`config.mk`:
```
export PLATFORM = ihp-sg13g2
export DESIGN_NAME = mem_sorter
export DESIGN_NICKNAME = d
export VERILOG_FILES = /design/src/rtl/mem_sorter.sv
export SDC_FILE = /design/constraint.sdc
export NUM_CORES = 1
export LEC_CHECK = 0
export BUFFER_PORTS_ARGS = -buffer_cell sg13g2_buf_4
export CORE_MARGIN = 20
export CORE_UTILIZATION = 55
export DETAILED_ROUTE_END_ITERATION = 16
export PLACE_DENSITY = 0.76
export SLEW_MARGIN = 15
export SYNTH_ARGS = -nofsm -noshare
export SYNTH_HDL_FRONTEND = slang
export SYNTH_SLANG_ARGS = --single-unit
export TNS_END_PERCENT = 10
```
`constraint.sdc`:
```
create_clock -name clk -period 3.75 [get_ports clk]
set_input_delay 0.75 -clock clk [delete_from_list [all_inputs] [get_ports clk]]
set_output_delay 0.75 -clock clk [all_outputs]
set_load 0.05 [all_outputs]
```
`src/rtl/mem_sorter.sv`:
```
// In-place register-array sorter: host write/read port while idle, one bubble-sort compare-and-swap per clock.
// Optional early termination when a pass makes no swaps: define SORTER_EARLY_EXIT_EN.
//
// state | meaning
// IDLE  | ready=1, host port writes/reads the array, start launches a sort
// SORT  | ready=0, engine walks pass p / compare j, host inputs ignored
module mem_sorter #(
  parameter int WIDTH = 8,
  parameter int DEPTH = 8
) (
  input  logic                       clk,
  input  logic                       nrst,
  input  logic                       start,
  input  logic                       wr,
  input  logic [$clog2(DEPTH)-1:0]   addr,
  input  logic [WIDTH-1:0]           datain,
  input  logic                       descend,
  output logic [WIDTH-1:0]           dataout,
  output logic                       ready,
  output logic                       done
);

  localparam int AW = $clog2(DEPTH);

  typedef enum logic {
    IDLE = 1'b0,
    SORT = 1'b1
  } state_t;

  state_t           state, state_nxt;
  logic [WIDTH-1:0] mem [DEPTH];
  logic [AW-1:0]    p, j, last_j, j_inc;
  logic             desc_q;
  logic [WIDTH-1:0] word_a, word_b;
  logic             do_swap, end_pass, finish, start_sort;
`ifdef SORTER_EARLY_EXIT_EN
  logic             swap_flag;
`endif

  always_comb begin
    j_inc    = j + AW'(1);
    last_j   = AW'(DEPTH - 2) - p;
    word_a   = mem[j];
    word_b   = mem[j_inc];
    do_swap  = desc_q ? (word_a < word_b) : (word_a > word_b);
    end_pass = (j == last_j);
    finish   = end_pass && (p == AW'(DEPTH - 2));
`ifdef SORTER_EARLY_EXIT_EN
    // A swap on the pass's final compare still counts for that pass.
    if (end_pass && !(swap_flag || do_swap)) finish = 1'b1;
`endif
  end

  always_ff @(posedge clk or negedge nrst) begin
    if (!nrst) state <= IDLE;
    else       state <= state_nxt;
  end

  always_comb begin
    state_nxt  = state;
    start_sort = 1'b0;
    ready      = 1'b0;
    case (state)
      IDLE: begin
        ready = 1'b1;
        if (start) begin
          start_sort = 1'b1;
          state_nxt  = SORT;
        end
      end
      SORT: begin
        if (finish) state_nxt = IDLE;
      end
      default: state_nxt = IDLE;
    endcase
  end

  always_ff @(posedge clk or negedge nrst) begin
    if (!nrst) done <= 1'b0;
    else       done <= (state == SORT) && finish;
  end

  always_ff @(posedge clk or negedge nrst) begin
    if (!nrst) begin
      for (int i = 0; i < DEPTH; i++) mem[i] <= '0;
      dataout <= '0;
      p       <= '0;
      j       <= '0;
      desc_q  <= 1'b0;
`ifdef SORTER_EARLY_EXIT_EN
      swap_flag <= 1'b0;
`endif
    end else if (state == IDLE) begin
      if (start_sort) begin
        desc_q <= descend;
        p      <= '0;
        j      <= '0;
`ifdef SORTER_EARLY_EXIT_EN
        swap_flag <= 1'b0;
`endif
      end else if (wr) begin
        mem[addr] <= datain;
      end else begin
        dataout <= mem[addr];
      end
    end else begin
      if (do_swap) begin
        mem[j]     <= word_b;
        mem[j_inc] <= word_a;
      end
      if (end_pass) begin
        j <= '0;
        p <= p + AW'(1);
`ifdef SORTER_EARLY_EXIT_EN
        swap_flag <= 1'b0;
`endif
      end else begin
        j <= j_inc;
`ifdef SORTER_EARLY_EXIT_EN
        swap_flag <= swap_flag | do_swap;
`endif
      end
    end
  end

endmodule

```
---- After elaboration in Yosys (flattened, before gate mapping) ----
Index checks and enable logic that the tools add are counted.
cells by class
  add/sub/neg operators ................... 3
  bitwise operators ....................... 6
  reduce and logical (&&, ||, !) cells .... 11
  equal/unequal tests ..................... 5
  $lt $le $gt $ge ......................... 8
  mux-type cells .......................... 33
operators by type and width
  kind                                                                           number
  64-bit two-way mux                                                             4
  64-bit bitwise mux                                                             3
  8-bit binary-select mux with 3-bit select                                      3
  8-bit demux with 3-bit select                                                  3
  8-bit two-way mux                                                              9
  3-bit two-way mux                                                              5
  4-bit greater-or-equal comparator (second input constant)                      3
  4-bit by 1-bit less-than comparator with 1-bit output (second input constant)  3
  3-bit NOT with 4-bit output                                                    3
  8-bit > comparator                                                             1
  8-bit less-than comparator                                                     1
  3-bit by 1-bit adder with 3-bit output (second input constant)                 2
  3-bit AND reduction                                                            2
  1-bit logical AND                                                              5
  1-bit two-way mux                                                              5
  2-bit by 1-bit != test with 1-bit output (second input constant)               2
  2-bit AND reduction                                                            2
  2-bit nonzero test                                                             2
  3-bit == test                                                                  1
  3-bit == test (second input constant)                                          1
  1-bit NOT                                                                      3
  3-bit subtractor (first input constant)                                        1
  2-bit != test (second input constant)                                          1
  1-bit case mux with 2 select lines                                             1
word-level totals
  word-level logic and storage cells ...... 80
  input port bits ......................... 16
  register bits ........................... 81
  output and inout port bits .............. 10

---- Logic depth before layout (Yosys ltp) ----
Gate-level depths: netlist of run 1.
  depth after elaboration ................. 9
  depth in mapped cells ................... 15
  gate-level depth less buffers ........... 9

---- Worst setup path before layout of run 1 ----
Ideal clock, no wire load.
  path type ............................... input to register
  start point ............................. input addr[1]
  end point ............................... register mem[37] in the netlist's numbering
  cell stages on the path ................. 10
  path slack .............................. 1.732 ns
  buffers on the path ..................... 3
  arrival ................................. 1.896 ns
  data required time ...................... 3.628 ns
  setup time .............................. 0.122 ns
  cell sequence ........................... buf_1 > inv_1 > nor2_1 > nand2_1 > buf_1 > nor2_1 > nor2_1 > o21ai_1 > buf_2 > mux2_1
on the way
  word-level cells in the longest chain between the ends .. 9
  elaborated cells between the ends (all ways) .. 10
  those cells by class .................... order compare: 2; mux: 6; bitwise: 1; reduce/logical: 1
ends and longest elaborated chain
  element                                                                                                                                  RTL line  source
  start, declared                                                                                                                          15        input logic [$clog2(DEPTH)-1:0] addr,
  3-bit NOT with 4-bit output (implied by the code) *                                                                                      102       mem[addr] <= datain;
  4-bit greater-or-equal comparator (implied by the code) / 4-bit by 1-bit less-than comparator with 1-bit output (equally long branches)  102
  1-bit logical AND (implied by the code)                                                                                                  102
  8-bit two-way mux (implied by the code)                                                                                                  102
  8-bit demux with 3-bit select *                                                                                                          102
  64-bit bitwise mux *                                                                                                                     102
  64-bit two-way mux *                                                                                                                     101       end else if (wr) begin
  64-bit two-way mux *                                                                                                                     94        if (start_sort) begin
  64-bit two-way mux *                                                                                                                     93        end else if (state == IDLE) begin
  end signal, assigned by index                                                                                                            102
  end signal, assigned by index                                                                                                            108       mem[j] <= word_b;
  end signal, assigned by index                                                                                                            109       mem[j_inc] <= word_a;
  end, declared                                                                                                                            31        logic [WIDTH-1:0] mem [DEPTH];
Mark *: on every way between the ends. The rest lies on a longest branch, timed or not. The select of a mux whose other input is x is not followed.
A chain may end at the register's enable or synchronous reset.

---- Worst setup path after layout of run 1 ----
  start point ............................. register j[0]
  end point ............................... register mem[33] in the netlist's numbering
on the way
  word-level cells in the longest chain between the ends .. 9
  elaborated cells between the ends (all ways) .. 28
  those cells by class .................... add/sub: 1; order compare: 6; eq/ne: 1; mux: 15; bitwise: 2; reduce/logical: 3
ends and longest elaborated chain
  element                                                                                                 RTL line     source
  start, declared                                                                                         32           logic [AW-1:0] p, j, last_j, j_inc;
  start signal, assigned                                                                                  118          j <= j_inc;
  3-bit by 1-bit adder with 3-bit output / 3-bit NOT with 4-bit output (equally long branches)            41, 43, 108
  3-bit NOT with 4-bit output (implied by the code), or another cell as far along                         44, 109
  8-bit binary-select mux with 3-bit select, or another cell as far along                                 44           word_b = mem[j_inc];
  8-bit two-way mux (implied by the code), or another cell as far along (2 in series)                     44
  8-bit > comparator, or another cell as far along                                                        45           do_swap = desc_q ? (word_a < word_b) : (word_a > word_b);
  1-bit two-way mux / 64-bit bitwise mux (equally long branches)                                          45, 109
  2-bit by 1-bit != test with 1-bit output (no source line) / 64-bit two-way mux (equally long branches)  n/a
  3-bit AND reduction (no source line) / 64-bit two-way mux (equally long branches)                       n/a
Parallel ways exist; a longest one is shown, timed or not. The select of a mux whose other input is x is not followed.

==> key figures, run 1 <==
Outcome
  – Outcome: finished, violations left
  – Failing checks: fanout limit

Yosys
  – Sequential area share after synthesis: 31.5%
  – XOR/XNOR Fraction of Synth Area: 0.921%
  – Flops & latches, synth: 81
  – Post-synthesis cell type count: 33
  – Syn. warnings: 1
  – Post-synthesis mux area share: 24.9%
  – Ys flop type: dfrbpq_1
  – Post-synthesis simple-gate area fraction: 18.6%
  – Largest family of logic cells by synthesized area: multiplexers
  – Area of the mapped netlist: 12600 µm²
  – Syn Area/Cell: 15.6 µm²
  – Mapped Nets: 825
  – Mapped Cells: 809
  – Compound-Gate Fraction of Synth Area: 15.6%

CTS
  – Worst skew pair latency: 310 ps
  – Total CTS buffers: 17
  – Hold-fix buffers, CTS: 0
  – Post-CTS setup buffer count: 0
  – H-tree levels: 4
  – TritonCTS Sinks: 81
  – Post-CTS sizing: 0
  – Root buf cell: buf_8
  – Maximum root-to-sink buffer count: 2
  – Clock transition at path regs: 30 ps
  – CTS tree: done

Run
  – Max-Cap Viols: 0

Routing
  – Wl on Metal2: 14.2 mm
  – Metal4 Wirelength: 4.43 mm
  – Metal3 Wirelength: 14.1 mm
  – DR vias: 7005
  – Vias per cell: 8.10
  – Initial DRC count: 675
  – First drt pass iteration count: 5
  – Routed Antenna Nets: 0
  – Wire length per cell: 38.3 µm
  – DRT Wirelength: 33.1 mm
  – Remaining DRCs: 0

Critical path
  – FF-to-FF path depth: 13
  – Worst Path Arrival: 3610 ps
  – Most used cell, CP: buf_1
  – CP endpoint kind: flop
  – R2r setup slk: 310 ps
  – CP Cell Sequence: buf_1 > buf_1 > buf_1 > buf_1 > nor2b_1 > a21oi_1 > a221oi_1 > a21oi_1 > nand3_1 > a221oi_1 > a221oi_1 > o21ai_1 > mux2_1
  – Reg-to-Reg Start: j[0]$_DFFE_PN0P_
  – Crit path kind: flop to flop
  – Worst path max stage delay: 710 ps
  – Slowest stage cell, crit path: o21ai_1
  – Startpoint types: flop
  – Worst R2R End: mem[33]$_DFFE_PN0P_
  – Crit Path Max Fanout: 8
  – Req. time, crit path: 3930 ps

Min path
  – Min-Delay Path Depth: 2
  – Hold Crit Start: dataout[4]$_DFFE_PN0P_
  – Worst hold path type: flop to flop
  – Hold Path Sink: dataout[4]$_DFFE_PN0P_

Timing
  – Highest clock rate: 291 MHz
  – Setup violations, final: 0
  – Min cycle time layout: 3440 ps
  – Hold Fails Final Rpt: 0
  – Max-fanout violation count: 1
  – Fin. max-slew vios: 0
  – RSZ-0062 raised after global routing: no
  – Worst Tran Pin Value: 836 ps
  – Crit share post-route: 91.6%
  – Layout Skew: 10.8 ps
  – Setup_tns: 0 ps
  – Rel. slew slack: 66.6%
  – Worst hold margin: 312 ps

Cells and area
  – Nets: 868
  – Fillers: 1159
  – Area delta synth->final: 7.01%
  – Antenna diode count: 0
  – Register Area: 3970 µm²
  – Multi-input combinational cell area: 7560 µm²
  – Share of cells above drive strength 1: 5.90%

Place
  – Post-DP HPWL: 24.8 mm
  – IO buf count: 25
  – Global placer's final weighted congestion: 0.578

GRT
  – Largest net degree at the start of global routing: 17
  – Vias in the first global route: 6603
  – GRT Total Usage: 12.2%
  – Global route total overflow: 0
  – Initial antenna violation count: 0
  – First-pass GRT wire length: 49.5 mm

Floorplanning
  – Die area: 36600 µm²
  – Io pins: 26
  – Chip width: 191 µm
  – Row cnt: 39
  – Die Ht: 191 µm
  – Core outline area: 22300 µm²
  – Initial Util: 56.6%
  – TAP cells: 0

Power
  – Combinational power share: 53.1%
  – Seq pwr share: 31.2%
  – Clock Power Share: 15.8%
  – Int Power: 0.00376 W
  – Sw Pwr: 0.00233 W
  – PwrDens: 451 nW/µm²
  – Max VDD drop: 0.00702 V
  – LEAKAGE: 631 nW
  – Switching Fraction: 38.2%
critical path, delay by kind of cell (launching register included):
| family | cells | cell delay, ps |
|---|---|---|
| compound gates | 6 | 1750 |
| buf+inv | 4 | 790 |
| flops | 1 | 250 |
| mux | 1 | 290 |
| simple gates | 2 | 220 |
cells in the final DEF, fill, tap and decap left out, types with 29 or more instances in the layout:
cell,count
a22oi_1,43
buf_1,89
dfrbpq_1,81
inv_1,34
mux2_1,114
nand2_1,83
nand2b_1,29
nand3_1,30
nor2_1,55
o21ai_1,97
worst max-delay path by stage:
stage / startpoint / end / slack, ps / cells after the start
2_1_floorplan: addr[1] / mem[37]$_DFFE_PN0P_ / 1730 / 10
3_3_place_gp: j[0]$_DFFE_PN0P_ / mem[31]$_DFFE_PN0P_ / 510 / 12
3_5_place_dp: j[0]$_DFFE_PN0P_ / mem[27]$_DFFE_PN0P_ / 460 / 12
4_1_cts: j[0]$_DFFE_PN0P_ / mem[31]$_DFFE_PN0P_ / 430 / 12
5_1_grt: j[0]$_DFFE_PN0P_ / mem[0]$_DFFE_PN0P_ / 170 / 14
6_report: j[0]$_DFFE_PN0P_ / mem[33]$_DFFE_PN0P_ / 310 / 13
Yosys cell counts (9+ instances only):
| cell type | instances | area share [%] |
|---|---|---|
| mux2_1 | 114 | 16 |
| o21ai_1 | 97 | 7.0 |
| nand2_1 | 83 | 4.8 |
| dfrbpq_1 | 81 | 31 |
| buf_1 | 65 | 3.7 |
| nor2_1 | 55 | 3.2 |
| a22oi_1 | 43 | 3.7 |
| nand3_1 | 30 | 2.2 |
| nand2b_1 | 29 | 2.1 |
| mux4_1 | 28 | 8.5 |
| nor2b_1 | 28 | 2.0 |
| a21oi_1 | 23 | 1.7 |
| a221oi_1 | 22 | 2.5 |
| inv_1 | 19 | 0.82 |
| and2_1 | 10 | 0.72 |
| buf_4 | 10 | 1.2 |
| buf_8 | 9 | 1.7 |
| nor3_1 | 9 | 0.65 |
cell families after synthesis:
family,count (synthesis)
AOI/OAI and AO/OA,192
xor gates and xnor gates,8
buffers and inverters,112
DFF,81
muxes,142
and+or+nand+nor,274
cell type report:
class | instances | area share (%)
repair buffers | 115 | 7.54
inverters | 21 | 0.874
clock buffers | 17 | 5.55
multi-input cells | 616 | 56.0
clock inverters | 15 | 0.605
flip-flops and latches | 81 | 29.4
metal layers:
metal | share of wire [%] | global-route usage [%]
Metal2 | 43 | 29.4
Metal4 | 13 | 2.36
Metal5 | 1.1 | 0.0384
Metal3 | 43 | 18.4
per-stage QoR:
step	total power [W]	std cells	utilization, %	setup WS, ps	cell area, µm²
after floorplan	0.00447	809	-	1730	12600
after global placement	0.00493	833	56.8	505	12700
after detailed placement	0.00501	833	56.8	459	12700
after CTS	0.00599	865	60.5	426	13500
after global routing	0.00630	865	60.5	171	13500
final	0.00609	865	60.5	314	13500
power by group through the flow:
stage	Combinational (W)	Clock (W)	Sequential, W
floorplan	0.00267	0	0.00180
global placement	0.00305	0	0.00188
detailed placement	0.00311	0	0.00189
CTS	0.00314	0.000971	0.00188
global route	0.00338	0.00100	0.00193
finish	0.00323	0.000959	0.00190
registers in the layout, summed over array words and instances, names as in the netlist:
name     flops
mem         64
desc_q       1
p            3
done         1
dataout      8
j            3
state        1
No activity file was read; power rests on OpenSTA's default activity.
==> run 2, diff against run 1 <==
--- a/config.mk
+++ b/config.mk
@@ -8,6 +8,7 @@
 export BUFFER_PORTS_ARGS = -buffer_cell sg13g2_buf_4
 export CORE_MARGIN = 20
 export CORE_UTILIZATION = 55
+export CTS_CLUSTER_DIAMETER = 100
 export DETAILED_ROUTE_END_ITERATION = 16
 export PLACE_DENSITY = 0.76
 export SLEW_MARGIN = 15
==> constraint.sdc (replaced) <==
create_clock -name clk -period 3.5 [get_ports clk]
set_input_delay 0.7 -clock clk [delete_from_list [all_inputs] [get_ports clk]]
set_output_delay 0.7 -clock clk [all_outputs]
set_load 0.05 [all_outputs]
==> run 2 against run 1 <==
Effect of this change: the run still ends with fanout limit unresolved; design area up 0.42%; clock power up 7%; core utilization increased by 0.25 points; first-iteration DRC count is 7.6% lower; combinational power is 7.7% higher; power grew 7.5%; flip-flop and latch count stayed put; sequential share of layout area decreased by 0.12 points; register-to-register slack improved by 70 ps; die area unchanged; critical endpoint is now mem[36]$_DFFE_PN0P_; largest power group unchanged.
==> key figures, run 2 (synthesis gave the netlist of run 1 again) <==
Floorplanning
  – Initial Util: 56.6%
  – Core outline area: 22300 µm²
  – Die Ht: 191 µm
  – Row cnt: 39
  – Io pins: 26
  – Die area: 36600 µm²
  – TAP cells: 0
  – Chip width: 191 µm

Routing
  – Wire length per cell: 38.2 µm
  – Wl on Metal2: 13.9 mm
  – Top Layer Used: Metal5
  – DR vias: 7065
  – Metal3 Wirelength: 14.3 mm
  – First drt pass iteration count: 5
  – Vias per cell: 8.09
  – Initial DRC count: 624
  – Metal4 Wirelength: 4.77 mm
  – Remaining DRCs: 0
  – DRT Wirelength: 33.3 mm
  – Routed Antenna Nets: 0

CTS
  – TritonCTS Sinks: 81
  – Total CTS buffers: 17
  – H-tree levels: 4
  – Post-CTS sizing: 0
  – CTS tree: done
  – Clock transition at path regs: 30 ps
  – Root buf cell: buf_8
  – Worst skew pair latency: 300 ps
  – Hold-fix buffers, CTS: 0
  – Post-CTS setup buffer count: 0
  – Maximum root-to-sink buffer count: 2

Run
  – Max-Cap Viols: 0

Outcome
  – Failing checks: fanout limit
  – Outcome: finished, violations left

Min path
  – Min-Delay Path Depth: 2
  – Worst hold path type: flop to flop
  – Hold Crit Start: dataout[6]$_DFFE_PN0P_
  – Hold Path Sink: dataout[6]$_DFFE_PN0P_

Cells and area
  – Max FFs per register: 64
  – Post-route insts no fill: 873
  – Antenna diode count: 0
  – Nets: 876
  – Fillers: 1143
  – Register Area: 3970 µm²
  – Regs by FF count: mem x64, dataout x8
  – Share of cells above drive strength 1: 5.73%
  – Biggest register: mem
  – Commonest non-fill, non-tap cell in the layout: mux2_1
  – Area delta synth->final: 7.45%
  – Multi-input combinational cell area: 7560 µm²
  – Commonest non-fill, non-tap cells in the layout: mux2_1 (114), buf_1 (98), o21ai_1 (97)

Critical path
  – Worst R2R End: mem[36]$_DFFE_PN0P_
  – Crit Path Max Fanout: 7
  – Crit path kind: flop to flop
  – Worst Path Buf+Inv: 4
  – Worst Path Arrival: 3300 ps
  – R2r setup slk: 380 ps
  – Reg-to-Reg Start: j[0]$_DFFE_PN0P_
  – Critical Path Source: j[0]$_DFFE_PN0P_
  – CP top delay family: compound AO/OA/AOI/OAI gates
  – CP Cell Sequence: buf_1 > buf_1 > buf_1 > mux4_1 > a21oi_1 > or2_1 > nand4_1 > a221oi_1 > a221oi_1 > o21ai_1 > buf_1 > mux2_1
  – Most used cell, CP: buf_1
  – CP endpoint kind: flop
  – Req. time, crit path: 3680 ps
  – Slowest stage cell, crit path: dfrbpq_1
  – Startpoint types: flop
  – Worst path max stage delay: 310 ps
  – FF-to-FF path depth: 12

GRT
  – First-pass GRT wire length: 50.1 mm
  – Initial antenna violation count: 0
  – Global route total overflow: 0
  – Largest net degree at the start of global routing: 17
  – Vias in the first global route: 6707
  – GRT Total Usage: 12.3%

Power
  – LEAKAGE: 629 nW
  – Sw Pwr: 0.00252 W
  – Max VDD drop: 0.0144 V
  – Seq pwr share: 31.1%
  – Int Power: 0.00403 W
  – Combinational power share: 53.2%
  – Switching Fraction: 38.5%
  – Clock Power Share: 15.7%
  – PwrDens: 483 nW/µm²

Place
  – IO buf count: 25
  – Global placer's final weighted congestion: 0.583
  – Cells after DPL: 841
  – Post-DP HPWL: 24.9 mm

Timing
  – Rel. slew slack: 75.1%
  – Crit share post-route: 89.1%
  – RSZ-0062 raised after global routing: no
  – Setup_tns: 0 ps
  – Hold Fails Final Rpt: 0
  – Layout Skew: 5.61 ps
  – Max-fanout violation count: 1
  – Worst Tran Pin Value: 624 ps
  – Highest clock rate: 321 MHz
  – Setup violations, final: 0
  – Fin. max-slew vios: 0
  – Min cycle time layout: 3120 ps
run 2: cell type report:
class,instances,share of cell area (%)
sequential,81,29.3
timing repair buffer,123,7.93
multi-input combinational,616,55.8
clock buffer,17,5.53
clock inverter,15,0.603
inverter,21,0.870
run 2: worst min-delay path, delay by kind of cell (launching register included):
family             cells  cell delay [ps]
AOI/OAI and AO/OA      1               40
DFF                    1              180
and+or+nand+nor        1               60
run 2: stage by stage:
step	hold slack [ps]	utilization (%)	setup WS, ps	power, W	cell area, µm²
6_report	313	60.8	383	0.00654	13500
5_1_grt	338	60.8	284	0.00678	13500
4_1_cts	312	60.8	532	0.00643	13500
3_5_place_dp	300	57.1	570	0.00537	12700
3_3_place_gp	300	57.1	690	0.00529	12700
2_1_floorplan	306	-	1530	0.00479	12600
run 2: how the worst max path moves through the flow:
stage / slack (ps) / depth (start not counted) / to
CTS: 530 / 12 / mem[4]$_DFFE_PN0P_
detailed placement: 570 / 12 / mem[36]$_DFFE_PN0P_
global placement: 690 / 13 / mem[55]$_DFFE_PN0P_
floorplan: 1530 / 10 / mem[37]$_DFFE_PN0P_
finish: 380 / 12 / mem[36]$_DFFE_PN0P_
global route: 280 / 13 / mem[53]$_DFFE_PN0P_
run 2: power by group through the flow:
stage / clock (W) / sequential [W] / combinational [W]
after detailed placement: 0 / 0.00203 / 0.00334
final: 0.00103 / 0.00204 / 0.00348
after CTS: 0.00104 / 0.00202 / 0.00337
after floorplan: 0 / 0.00192 / 0.00286
after global placement: 0 / 0.00202 / 0.00327
after global routing: 0.00107 / 0.00206 / 0.00364
run 2: metal layers:
layer   global-route usage [%]  vias up
Metal1                       -     3116
Metal2                    29.0     3272
Metal3                    18.9      628
Metal4                    2.50       49
Metal5                  0.0768        -
